## config.mk

```make
export PLATFORM = ihp-sg13g2
export DESIGN_NAME = key_rate_sequencer_flat
export DESIGN_NICKNAME = d
export VERILOG_FILES = /design/src/rtl/key_rate_sequencer_if.sv /design/src/rtl/key_rate_sequencer.sv /design/src/flat_wrapper.sv
export SDC_FILE = /design/constraint.sdc
export NUM_CORES = 1
export LEC_CHECK = 0
export ABC_AREA = 1
export ABC_CLOCK_PERIOD_IN_PS = 5400
export BUFFER_PORTS_ARGS = -buffer_cell sg13g2_buf_2
export CAP_MARGIN = 25
export CELL_PAD_IN_SITES_DETAIL_PLACEMENT = 1
export CELL_PAD_IN_SITES_GLOBAL_PLACEMENT = 1
export CORE_ASPECT_RATIO = 0.9
export CORE_MARGIN = 20
export CORE_UTILIZATION = 53
export DETAILED_ROUTE_END_ITERATION = 7
export PLACE_DENSITY = 0.89
export SLEW_MARGIN = 20
export SYNTH_ARGS = -nofsm -noshare
export SYNTH_HDL_FRONTEND = slang
export SYNTH_SLANG_ARGS = --single-unit
```

## constraint.sdc

```tcl
create_clock -name clk -period 5.4 [get_ports clk]
set_input_delay 0.27 -clock clk [delete_from_list [all_inputs] [get_ports clk]]
set_output_delay 0.27 -clock clk [all_outputs]
set_load 0.02 [all_outputs]
```

## src/rtl/key_rate_sequencer_if.sv

```systemverilog
// Board-side key inputs and step-pulse outputs of the key rate sequencer.
// master = board/driver side, slave = sequencer side.
interface key_rate_sequencer_if;
  logic       key_faster_n;
  logic       key_slower_n;
  logic       faster;
  logic       slower;
  logic [1:0] held;

  modport master (
    output key_faster_n,
    output key_slower_n,
    input  faster,
    input  slower,
    input  held
  );

  modport slave (
    input  key_faster_n,
    input  key_slower_n,
    output faster,
    output slower,
    output held
  );
endinterface

```

## src/rtl/key_rate_sequencer.sv

```systemverilog
// Synchronizes and debounces the two rate keys, then issues faster/slower
// step pulses with typematic auto-repeat for the blink-delay controller.
module key_rate_sequencer #(
  parameter int DEBOUNCE_CYCLES = 1_000_000,
  parameter int REPEAT_DELAY    = 25_000_000,
  parameter int REPEAT_PERIOD   = 5_000_000,
  parameter int CNT_W           = 25
) (
  input logic                 clk,
  input logic                 reset,
  key_rate_sequencer_if.slave seq_if
);

  localparam logic [CNT_W-1:0] DB_LAST  = CNT_W'(DEBOUNCE_CYCLES - 1);
  localparam logic [CNT_W-1:0] DLY_LOAD = CNT_W'(REPEAT_DELAY - 1);
  localparam logic [CNT_W-1:0] PER_LOAD = CNT_W'(REPEAT_PERIOD - 1);

  // IDLE: wait for press | HOLD_F/HOLD_S: repeat for owner | LOCKOUT: both pressed
  typedef enum logic [1:0] {IDLE, HOLD_F, HOLD_S, LOCKOUT} state_e;

  logic [1:0]            sync1_q, sync2_q, synced;
  logic [1:0]            db_q, db_d, prev_q, press;
  logic [1:0][CNT_W-1:0] dcnt_q, dcnt_d;
  logic [CNT_W-1:0]      rcnt_q, rcnt_d;
  state_e                state_q, state_d;
  logic                  faster_q, faster_d, slower_q, slower_d;

  // bit 0 = faster key, bit 1 = slower key throughout
  always_ff @(posedge clk or posedge reset) begin
    if (reset) begin
      sync1_q <= 2'b11;
      sync2_q <= 2'b11;
    end else begin
      sync1_q <= {seq_if.key_slower_n, seq_if.key_faster_n};
      sync2_q <= sync1_q;
    end
  end

  assign synced = ~sync2_q;

  always_comb begin
    db_d   = db_q;
    dcnt_d = '0;
    for (int i = 0; i < 2; i++) begin
      if (synced[i] != db_q[i]) begin
        if (dcnt_q[i] == DB_LAST) db_d[i] = synced[i];
        else                      dcnt_d[i] = dcnt_q[i] + 1'b1;
      end
    end
  end

  always_ff @(posedge clk or posedge reset) begin
    if (reset) begin
      db_q   <= 2'b00;
      prev_q <= 2'b00;
      dcnt_q <= '0;
    end else begin
      db_q   <= db_d;
      prev_q <= db_q;
      dcnt_q <= dcnt_d;
    end
  end

  assign press = db_q & ~prev_q;

  // Ownership checks use db_d so a release beats a coincident repeat expiry.
  always_comb begin
    state_d  = state_q;
    rcnt_d   = rcnt_q;
    faster_d = 1'b0;
    slower_d = 1'b0;
    case (state_q)
      IDLE: begin
        if (press == 2'b11) begin
          state_d = LOCKOUT;
        end else if (press[0]) begin
          state_d  = HOLD_F;
          faster_d = 1'b1;
          rcnt_d   = DLY_LOAD;
        end else if (press[1]) begin
          state_d  = HOLD_S;
          slower_d = 1'b1;
          rcnt_d   = DLY_LOAD;
        end
      end
      HOLD_F: begin
        if (!db_d[0]) begin
          state_d = IDLE;
          rcnt_d  = '0;
        end else if (rcnt_q == '0) begin
          faster_d = 1'b1;
          rcnt_d   = PER_LOAD;
        end else begin
          rcnt_d = rcnt_q - 1'b1;
        end
      end
      HOLD_S: begin
        if (!db_d[1]) begin
          state_d = IDLE;
          rcnt_d  = '0;
        end else if (rcnt_q == '0) begin
          slower_d = 1'b1;
          rcnt_d   = PER_LOAD;
        end else begin
          rcnt_d = rcnt_q - 1'b1;
        end
      end
      LOCKOUT: begin
        if (db_d == 2'b00) state_d = IDLE;
      end
      default: begin
        state_d = IDLE;
        rcnt_d  = '0;
      end
    endcase
  end

  always_ff @(posedge clk or posedge reset) begin
    if (reset) begin
      state_q  <= IDLE;
      rcnt_q   <= '0;
      faster_q <= 1'b0;
      slower_q <= 1'b0;
    end else begin
      state_q  <= state_d;
      rcnt_q   <= rcnt_d;
      faster_q <= faster_d;
      slower_q <= slower_d;
    end
  end

  assign seq_if.faster = faster_q;
  assign seq_if.slower = slower_q;
  assign seq_if.held   = db_q;

endmodule
```

## src/flat_wrapper.sv

```systemverilog
// flat-port wrapper written by rule: the top's interface ports become plain ports
module key_rate_sequencer_flat 
#(
  parameter int DEBOUNCE_CYCLES = 1_000_000,
  parameter int REPEAT_DELAY    = 25_000_000,
  parameter int REPEAT_PERIOD   = 5_000_000,
  parameter int CNT_W           = 25
)
  (clk, reset, seq_if_key_faster_n, seq_if_key_slower_n, seq_if_faster, seq_if_slower, seq_if_held);
  key_rate_sequencer_if seq_if_i ();
  input logic clk;
  input logic reset;
  input wire logic [$bits(seq_if_i.key_faster_n)-1:0] seq_if_key_faster_n;
  input wire logic [$bits(seq_if_i.key_slower_n)-1:0] seq_if_key_slower_n;
  output wire logic [$bits(seq_if_i.faster)-1:0] seq_if_faster;
  output wire logic [$bits(seq_if_i.slower)-1:0] seq_if_slower;
  output wire logic [$bits(seq_if_i.held)-1:0] seq_if_held;
  assign seq_if_i.key_faster_n = seq_if_key_faster_n;
  assign seq_if_i.key_slower_n = seq_if_key_slower_n;
  assign seq_if_faster = seq_if_i.faster;
  assign seq_if_slower = seq_if_i.slower;
  assign seq_if_held = seq_if_i.held;
  key_rate_sequencer #(.DEBOUNCE_CYCLES(DEBOUNCE_CYCLES), .REPEAT_DELAY(REPEAT_DELAY), .REPEAT_PERIOD(REPEAT_PERIOD), .CNT_W(CNT_W)) u_core (.clk(clk), .reset(reset), .seq_if(seq_if_i));
endmodule
```

==> flow_summary.json, run 1 <==
{
  "outcome": "finished with violations",
  "violations": "max-fanout violations",
  "overflow": 0,
  "via_per_inst": 6.19,
  "fp-row-count": 29,
  "hold_buffers": 0,
  "synth_cell_type_count": 30,
  "wl_per_cell_um": 24.8,
  "fin_nets": 534,
  "initial_utilization_pct": 55.5,
  "metal3_usage_pct": 10.7,
  "crit_type": "reg2reg",
  "hold_viol_final": 0,
  "track_usage_pct": 7.35,
  "die_area_um2": 25800,
  "gr-usage-metal2_pct": 19.9,
  "final-max-slew-violation-count": 0,
  "cts.sinks": 87,
  "syn_avg_cell_area_um2": 15.7,
  "relSlewSlack_pct": 85.4,
  "syn_area_um2": 7700,
  "fmax_mhz": 441,
  "synth_cells": 490,
  "finalPower_mw": 1.29,
  "drc": 0,
  "rsz0062_at_grt": "no",
  "gp_congestion": 0.467,
  "tapCellCount": 0,
  "cp_top_family": "simple AND/OR/NAND/NOR gates",
  "dr.pass1.iters": 4,
  "grt_pass1_wl_um": 22300,
  "synth-seq-cells": 87,
  "tritoncts": "built",
  "port_buffers": 7,
  "ant_nets": 0,
  "postCtsSetupBuffers": 0,
  "drt_iter0_markers": 230,
  "powerDensity_nw_per_um2": 155,
  "die_h_um": 154,
  "drt-total-wl_um": 13300,
  "clockBufferDepth": 2,
  "fin_crit_ps": 2270,
  "slowest_delay_ps": 330,
  "die_w_um": 167,
  "clk_latency_ps": 330,
  "synth.yosys.seq_area_share_pct": 55.3,
  "area_growth_pct": 7.65,
  "vias": 3326,
  "cp_cell_sequence": "nand3_1, nor2b_2, nand4_1, nor3_2, nand4_1, nor3_2, nand4_1, nor3_1, nand2_1, nand2_1, a21oi_1",
  "syn_nets": 494,
  "cts_buffers": 17,
  "yosysWarnings": 1,
  "path_buf_inv": 0,
  "drv_fanout": 1,
  "required_ps": 5610,
  "timing_worst_slew_pin_value_ps": 366,
  "drive_gt1_share_pct": 10.8,
  "hold_class": "in2reg",
  "root_buffer": "buf_4",
  "cp_common_cell": "nand4_1",
  "critPathLaunchType": "flop",
  "io_pins": 8,
  "grt_busiest_layer": "Metal2",
  "p_leak_nw": 331,
  "path_clk_slew_ps": 30,
  "dp_hpwl_um": 9850,
  "grt_max_degree": 17,
  "maxCapViolations": 0,
  "coreArea_um2": 13900,
  "instances_no_fill": 537,
  "cp_slowest_cell": "nand4_1",
  "grtUsagemetal4_pct": 0,
  "ir_drop_mv": 3.35,
  "cp-end-kind": "flop",
  "critPathMaxFanout": 4,
  "cp_data_arrival_time_ps": 2470,
  "setup_tns_ps": 0,
  "grt_antenna_before_repair": 0,
  "grt_pass1_vias": 3593,
  "finClkSkew_ps": 4.10,
  "finalSetupViolations": 0,
  "antennaDiodeCount": 0,
  "fillerInstances": 922,
  "cts-resized-gates": 0,
  "htree_levels": 4,
  "dp.cells": 511,
  "fin_crit_sh_pct": 42.0
}
layout by cell type (no fill, tap or decap), drive strengths merged, types with 2 or more instances in the layout:
cell    netlist  layout
buf           9      47
xnor2         8       8
nor3         63      63
and2          3       3
nor2         77      77
nand3        16      16
nand2b        3       3
a22oi         2       2
a21oi        17      17
xor2          5       5
nand2        58      58
nand4        10      10
inv          78      87
o21ai        38      38
a21o          2       2
nor4          2       2
mux2          2       2
dfrbpq       87      87
nor2b         7       7
layer usage:
metal	wire (µm)	up-vias
Metal4	157	0
Metal2	7800	1545
Metal3	5370	35
Metal5	0	-
Metal1	-	1746
Yosys cell counts, drive strengths merged:
cell type / instances / share of area (%)
nand2: 58 / 5.9
xor2: 5 / 0.94
nand3: 16 / 1.9
xnor2: 8 / 1.5
dfrbpq: 87 / 55
or4: 1 / 0.19
buf: 9 / 1.1
nor2: 77 / 7.4
mux2: 2 / 0.47
o21ai: 38 / 4.5
a21oi: 17 / 2.3
nor2b: 7 / 0.92
and2: 3 / 0.35
and3: 1 / 0.16
inv: 78 / 5.5
nand4: 10 / 1.4
a21o: 2 / 0.33
nor3: 63 / 8.5
nand3b: 1 / 0.16
a22oi: 2 / 0.28
nand2b: 3 / 0.35
nor4: 2 / 0.42
logic make-up (layout without fill, tap and decap cells):
group	after synthesis	count (layout)	synth area share (%)
simple gates	242	242	27.8
flops	87	87	55.3
buf+inv	87	134	6.59
compound gates	59	59	7.37
xor+xnor	13	13	2.45
mux	2	2	0.471
worst paths after layout:
path | startpoint | endpoint | slack, ps | cells past startpoint
max | u_core.dcnt_q[0] | u_core.dcnt_q[24] | 3130 | 11
min | seq_if_key_slower_n | u_core.sync1_q[1] | 40 | 2
max reg2reg | u_core.dcnt_q[0] | u_core.dcnt_q[24] | 3130 | 11
min reg2reg | u_core.sync1_q[0] | u_core.sync2_q[0] | 200 | 0
max in group asynchronous | reset | u_core.dcnt_q[12] | 4230 | 6
min in group asynchronous | reset | u_core.sync1_q[0] | 240 | 2
final cells by class:
type	instances	area (µm²)	share of cell area [%]
Multi-Input combinational cell	316	2930	35.4
Timing Repair Buffer	30	230	2.78
Sequential cell	87	4260	51.4
Inverter	78	426	5.14
Clock buffer	17	392	4.73
Clock inverter	9	49.0	0.591
state kept, by name, summed over array words and instances (netlist names):
register,flops
u_core.dcnt_q,50
u_core.prev_q,2
u_core.rcnt_q,25
u_core.seq_if.faster,1
u_core.seq_if.held,2
u_core.seq_if.slower,1
u_core.state_q,2
u_core.sync1_q,2
u_core.sync2_q,2
report_power, final:
group / internal, mW / switching (mW) / total [mW]
sequential: 0.874 / 0.00184 / 0.876
clock: 0.228 / 0.163 / 0.391
combinational: 0.00408 / 0.0141 / 0.0182
total: 1.11 / 0.178 / 1.29
metrics by stage:
stage	utilization, %	cell area (µm²)	hold slack [ps]	setup WS (ps)
after CTS	59.7	8290	28.7	3170
after global routing	59.7	8290	16.8	2940
after detailed placement	56.5	7850	191	3220
final	59.7	8290	42.1	3130
after floorplan	-	7700	184	3420
after global placement	56.5	7850	185	3330
worst register-to-register path, stage by stage (launching register included):
cell,delay (ps)
dfrbpq_1,210
nand3_1,130
nor2b_2,100
nand4_1,200
nor3_2,180
nand4_1,330
nor3_2,210
nand4_1,240
nor3_1,280
nand2_1,150
nand2_1,60
a21oi_1,60
Power figures use the tool's default switching activity.
==> run 2, diff against run 1 <==
--- a/config.mk
+++ b/config.mk
@@ -6,16 +6,16 @@
 export NUM_CORES = 1
 export LEC_CHECK = 0
 export ABC_AREA = 1
-export ABC_CLOCK_PERIOD_IN_PS = 5400
+export ABC_CLOCK_PERIOD_IN_PS = 2029
 export BUFFER_PORTS_ARGS = -buffer_cell sg13g2_buf_2
 export CAP_MARGIN = 25
 export CELL_PAD_IN_SITES_DETAIL_PLACEMENT = 1
 export CELL_PAD_IN_SITES_GLOBAL_PLACEMENT = 1
 export CORE_ASPECT_RATIO = 0.9
 export CORE_MARGIN = 20
-export CORE_UTILIZATION = 53
+export CORE_UTILIZATION = 45
 export DETAILED_ROUTE_END_ITERATION = 7
-export PLACE_DENSITY = 0.89
+export PLACE_DENSITY = 0.81
 export SLEW_MARGIN = 20
 export SYNTH_ARGS = -nofsm -noshare
 export SYNTH_HDL_FRONTEND = slang
==> constraint.sdc (replaced) <==
create_clock -name clk -period 2.03 [get_ports clk]
set_input_delay 0.1015 -clock clk [delete_from_list [all_inputs] [get_ports clk]]
set_output_delay 0.1015 -clock clk [all_outputs]
set_load 0.02 [all_outputs]
==> run 2 against run 1 <==
  * The run still ends with max-fanout violations unresolved
  * Sequential power grew to 2.7 times the previous value
  * Flip-flop and latch count stayed put
  * Clock skew is 0.81 ps higher
  * Final area is 3.9% higher
  * Power grew to 2.7 times the previous value
  * Die area is 13% higher
==> flow_summary.json, run 2 (same netlist as run 1, synthesis figures left out) <==
{
  "outcome": "finished with violations",
  "violations": "max-fanout violations",
  "crit_type": "reg2reg",
  "track_usage_pct": 6.00,
  "initial_utilization_pct": 46.2,
  "tritoncts": "built",
  "htree_levels": 4,
  "relSlewSlack_pct": 87.4,
  "ir_drop_mv": 3.11,
  "cp_cell_sequence": "nand3_1, nor2b_2, nand4_1, nor3_2, nand4_1, nor3_2, nand4_1, nor2_2, buf_1, o21ai_1, a21oi_1",
  "fin_nets": 571,
  "wl_metal2_um": 7030,
  "reg2reg_to": "u_core.dcnt_q[20]",
  "top_register": "u_core.dcnt_q",
  "clockBufferDepth": 2,
  "finalSetupViolations": 0,
  "tapCellCount": 0,
  "fin_crit_sh_pct": 95.7,
  "largest_registers": "u_core.dcnt_q (50), u_core.rcnt_q (25)",
  "fillerInstances": 1163,
  "path_clk_slew_ps": 40,
  "placedInstanceArea_um2": 7930,
  "p_leak_nw": 481,
  "reg2reg_slack_ps": 90,
  "overflow": 0,
  "wl_metal3_um": 5310,
  "rr_worst_depth": 11,
  "grt_antenna_before_repair": 0,
  "cp-end-kind": "flop",
  "drive_gt1_share_pct": 12.2,
  "drt-total-wl_um": 12600,
  "die_area_um2": 29200,
  "cp_slowest_cell": "nand4_1",
  "utilization_pct": 51.7,
  "cp_data_arrival_time_ps": 2150,
  "hold_viol_final": 0,
  "required_ps": 2240,
  "fin_ws_ps": 87.6,
  "drt_iter0_markers": 134,
  "clk_latency_ps": 340,
  "cts.sinks": 87,
  "maxCapViolations": 0,
  "cts_buffers": 17,
  "final-max-slew-violation-count": 0,
  "grt_max_degree": 17,
  "setup_tns_ps": 0,
  "r2r-start": "u_core.dcnt_q[1]",
  "coreArea_um2": 16700,
  "fp-row-count": 32,
  "antennaDiodeCount": 0,
  "root_buffer": "buf_4",
  "powerDensity_nw_per_um2": 398,
  "ant_nets": 0,
  "dp_hpwl_um": 9060,
  "critPathLaunchType": "flop",
  "dp.cells": 520,
  "design_area_um2": 8620,
  "dr_wl_metal4_um": 206,
  "die_h_um": 164,
  "drc": 0,
  "area_growth_pct": 11.9,
  "grt_pass1_wl_um": 20400,
  "fin_crit_ps": 1940,
  "io_pins": 8,
  "fmax_mhz": 515,
  "wl_per_cell_um": 21.9,
  "dr.pass1.iters": 4,
  "cp_common_cell": "nand4_1",
  "instances_no_fill": 574,
  "timing_worst_slew_pin_value_ps": 316,
  "largest_reg_flops": 50,
  "layout_common_cells": "inv_1 (85), dfrbpq_1 (85), nor2_1 (72)",
  "via_per_inst": 5.91,
  "grt_pass1_vias": 3493,
  "die_w_um": 178,
  "cp_top_family": "simple AND/OR/NAND/NOR gates",
  "drv_fanout": 1,
  "place_ws_ps": 47.1,
  "path_buf_inv": 1,
  "finClkSkew_ps": 4.92,
  "gp_congestion": 0.463,
  "critPathMaxFanout": 4,
  "slowest_delay_ps": 240,
  "hold_class": "in2async",
  "vias": 3392,
  "port_buffers": 7
}
[run 2: changes by cell type in the layout (fill, tap and decap cells not counted), moves of 2 or more]
cell	delta
buf_1	+31
buf_2	+3
dfrbpq_1	-2
dfrbpq_2	+2
dlygate4sd3_1	+2
nand2_1	-2
nand2_2	+2
[run 2: final cells by class]
cell class	count	area, µm²	area share [%]
clock buffer	17	392	4.55
clock inverter	9	49.0	0.568
inverter	78	428	4.97
multi-input combinational	316	2960	34.3
sequential	87	4270	49.5
timing repair buffer	67	530	6.15
[run 2: what timing repair did]
action,CTS,global route
setup endpoints to repair,0,23
resized for setup,0,8
endpoints found under the hold margin,2,0
setup buffers,0,26
hold buffers,2,0
[run 2: metal layers]
layer	global-route usage, %	vias to the layer above	share of wire [%]
Metal2	15.1	1530	56
Metal1	-	1820	-
Metal4	0.0474	2	1.6
Metal3	9.53	40	42
Metal5	0	-	0.032
[run 2: worst max path at each step]
| stage | start | endpoint | slack [ps] | cells past startpoint |
|---|---|---|---|---|
| floorplan | reset | u_core.dcnt_q[0] | 220 | 1 |
| global placement | u_core.dcnt_q[25] | u_core.dcnt_q[44] | 140 | 14 |
| detailed placement | u_core.dcnt_q[25] | u_core.dcnt_q[44] | 50 | 14 |
| CTS | u_core.dcnt_q[25] | u_core.dcnt_q[44] | 9 | 14 |
| global route | u_core.dcnt_q[1] | u_core.dcnt_q[20] | -60 | 11 |
| finish | u_core.dcnt_q[1] | u_core.dcnt_q[20] | 90 | 11 |
[run 2: stage by stage]
| step | hold slack [ps] | power, mW |
|---|---|---|
| detailed placement | 188 | 2.40 |
| CTS | 109 | 3.45 |
| global placement | 186 | 2.40 |
| floorplan | 152 | 2.39 |
| finish | 106 | 3.43 |
| global route | 101 | 3.52 |
[run 2: power breakdown]
part | switching, mW | total, mW | internal (mW)
clock | 0.438 | 1.05 | 0.608
sequential | 0.00440 | 2.33 | 2.33
combinational | 0.0371 | 0.0513 | 0.0141
total | 0.479 | 3.43 | 2.95
==> run 3, diff against run 2 <==
--- a/config.mk
+++ b/config.mk
@@ -16,6 +16,7 @@
 export CORE_UTILIZATION = 45
 export DETAILED_ROUTE_END_ITERATION = 7
 export PLACE_DENSITY = 0.81
+export RECOVER_POWER = 100
 export SLEW_MARGIN = 20
 export SYNTH_ARGS = -nofsm -noshare
 export SYNTH_HDL_FRONTEND = slang
==> run 3 against run 2 <==
  * The run still ends with max-fanout violations unresolved
  * Via count about the same
  * Cell count unchanged
  * Count of clock-buffer cells in the layout unchanged
  * First-iteration DRC count up 6.7%
  * Power about the same
  * Global-route usage unchanged
==> flow_summary.json, run 3 (same netlist as run 1, synthesis figures left out) <==
{
  "required_ps": 2240,
  "violations": "max-fanout violations",
  "top_register": "u_core.dcnt_q",
  "gp_congestion": 0.463,
  "fillerInstances": 1166,
  "tapCellCount": 0,
  "antennaDiodeCount": 0,
  "largest_registers": "u_core.dcnt_q (50), u_core.rcnt_q (25)",
  "relSlewSlack_pct": 87.2,
  "critPathMaxFanout": 4,
  "clk_latency_ps": 340,
  "drt_iter0_markers": 143,
  "maxCapViolations": 0,
  "cts_buffers": 17,
  "root_buffer": "buf_4",
  "dr.pass1.iters": 4,
  "dp_hpwl_um": 9060,
  "fin_ws_ps": 90.9,
  "fin_hold_ws_ps": 106,
  "die_h_um": 164,
  "place_ws_ps": 47.1,
  "outcome": "finished with violations",
  "timing_worst_slew_pin_value_ps": 322,
  "cp_slowest_cell": "nand4_1",
  "fin_nets": 571,
  "via_per_inst": 5.91,
  "fin_crit_ps": 1940,
  "fp-row-count": 32,
  "htree_levels": 4,
  "io_pins": 8,
  "finalPower_mw": 3.43,
  "drc": 0,
  "drive_gt1_share_pct": 11.3,
  "p_leak_nw": 481,
  "initial_utilization_pct": 46.2,
  "grt_antenna_before_repair": 0,
  "fmax_mhz": 516,
  "port_buffers": 7,
  "vias": 3395,
  "critPathLaunchType": "flop",
  "ir_drop_mv": 2.49,
  "finClkSkew_ps": 5.06,
  "utilization_pct": 51.6,
  "r2r-start": "u_core.dcnt_q[1]",
  "grt_max_degree": 17,
  "finalSetupViolations": 0,
  "instances_no_fill": 574,
  "largest_reg_flops": 50,
  "powerDensity_nw_per_um2": 398,
  "grt_pass1_wl_um": 20400,
  "hold_class": "in2async",
  "path_clk_slew_ps": 40,
  "cp-startpoint": "u_core.dcnt_q[1]",
  "coreArea_um2": 16700,
  "overflow": 0,
  "cp-end-kind": "flop",
  "tritoncts": "built",
  "dp.cells": 520,
  "cts.sinks": 87,
  "hold_viol_final": 0,
  "drt-total-wl_um": 12600,
  "cp_cell_sequence": "nand3_1, nor2b_2, nand4_1, nor3_2, nand4_1, nor3_2, nand4_1, nor2_2, buf_1, o21ai_1, a21oi_1",
  "cp_common_cell": "nand4_1",
  "die_area_um2": 29200,
  "die_w_um": 178,
  "crit_type": "reg2reg",
  "wl_per_cell_um": 21.9,
  "layout_common_cells": "inv_1 (85), dfrbpq_1 (85), nor2_1 (72)",
  "grt_pass1_vias": 3493,
  "final-max-slew-violation-count": 0,
  "clockBufferDepth": 2,
  "fin_crit_sh_pct": 95.5,
  "slowest_delay_ps": 240,
  "drv_fanout": 1,
  "ant_nets": 0,
  "reg2reg_slack_ps": 90,
  "area_growth_pct": 11.7,
  "track_usage_pct": 6.00,
  "cp_data_arrival_time_ps": 2150
}
[run 3: final cells by class]
cell class                      count  area, µm²  area share (%)
Inverter                           78        428            4.98
Sequential cell                    87       4270            49.6
Timing Repair Buffer               67        515            5.99
Clock buffer                       17        392            4.55
Multi-Input combinational cell    316       2960            34.3
Clock inverter                      9       49.0           0.569
[run 3: worst paths after layout]
kind,endpoint,cells past startpoint
max,u_core.dcnt_q[20],11
min,u_core.dcnt_q[25],2
max reg2reg,u_core.dcnt_q[20],11
min reg2reg,u_core.sync2_q[1],0
max in group asynchronous,u_core.rcnt_q[13],5
min in group clk,u_core.sync2_q[1],0
[run 3: routing by layer]
metal | wire, µm | track usage (%) | vias to the layer above
Metal5 | 4 | 0 | -
Metal4 | 191 | 0.0474 | 2
Metal3 | 5340 | 9.53 | 39
Metal2 | 7020 | 15.1 | 1534
Metal1 | - | - | 1820
[run 3: per-stage QoR]
stage	setup TNS [ps]	instance area (µm²)
global route	-431	8610
CTS	0	8400
floorplan	0	7700
finish	0	8610
global placement	0	7930
detailed placement	0	7930
[run 3: critical path: cells and delay by family, from the launching register on]
kind | cells | cell delay, ps
simple gates | 8 | 1340
buf+inv | 1 | 120
flops | 1 | 200
compound gates | 2 | 160
[run 3: repair_timing]
action	CTS	global route
endpoints found under the setup margin	0	23
gates resized for setup	0	8
endpoints found under the hold margin	2	0
setup buffers	0	26
hold buffers	2	0
[run 3: power by group]
group / total, mW / internal (mW) / switching [mW]
sequential: 2.33 / 2.33 / 0.00440
clock: 1.05 / 0.608 / 0.438
combinational: 0.0506 / 0.0135 / 0.0371
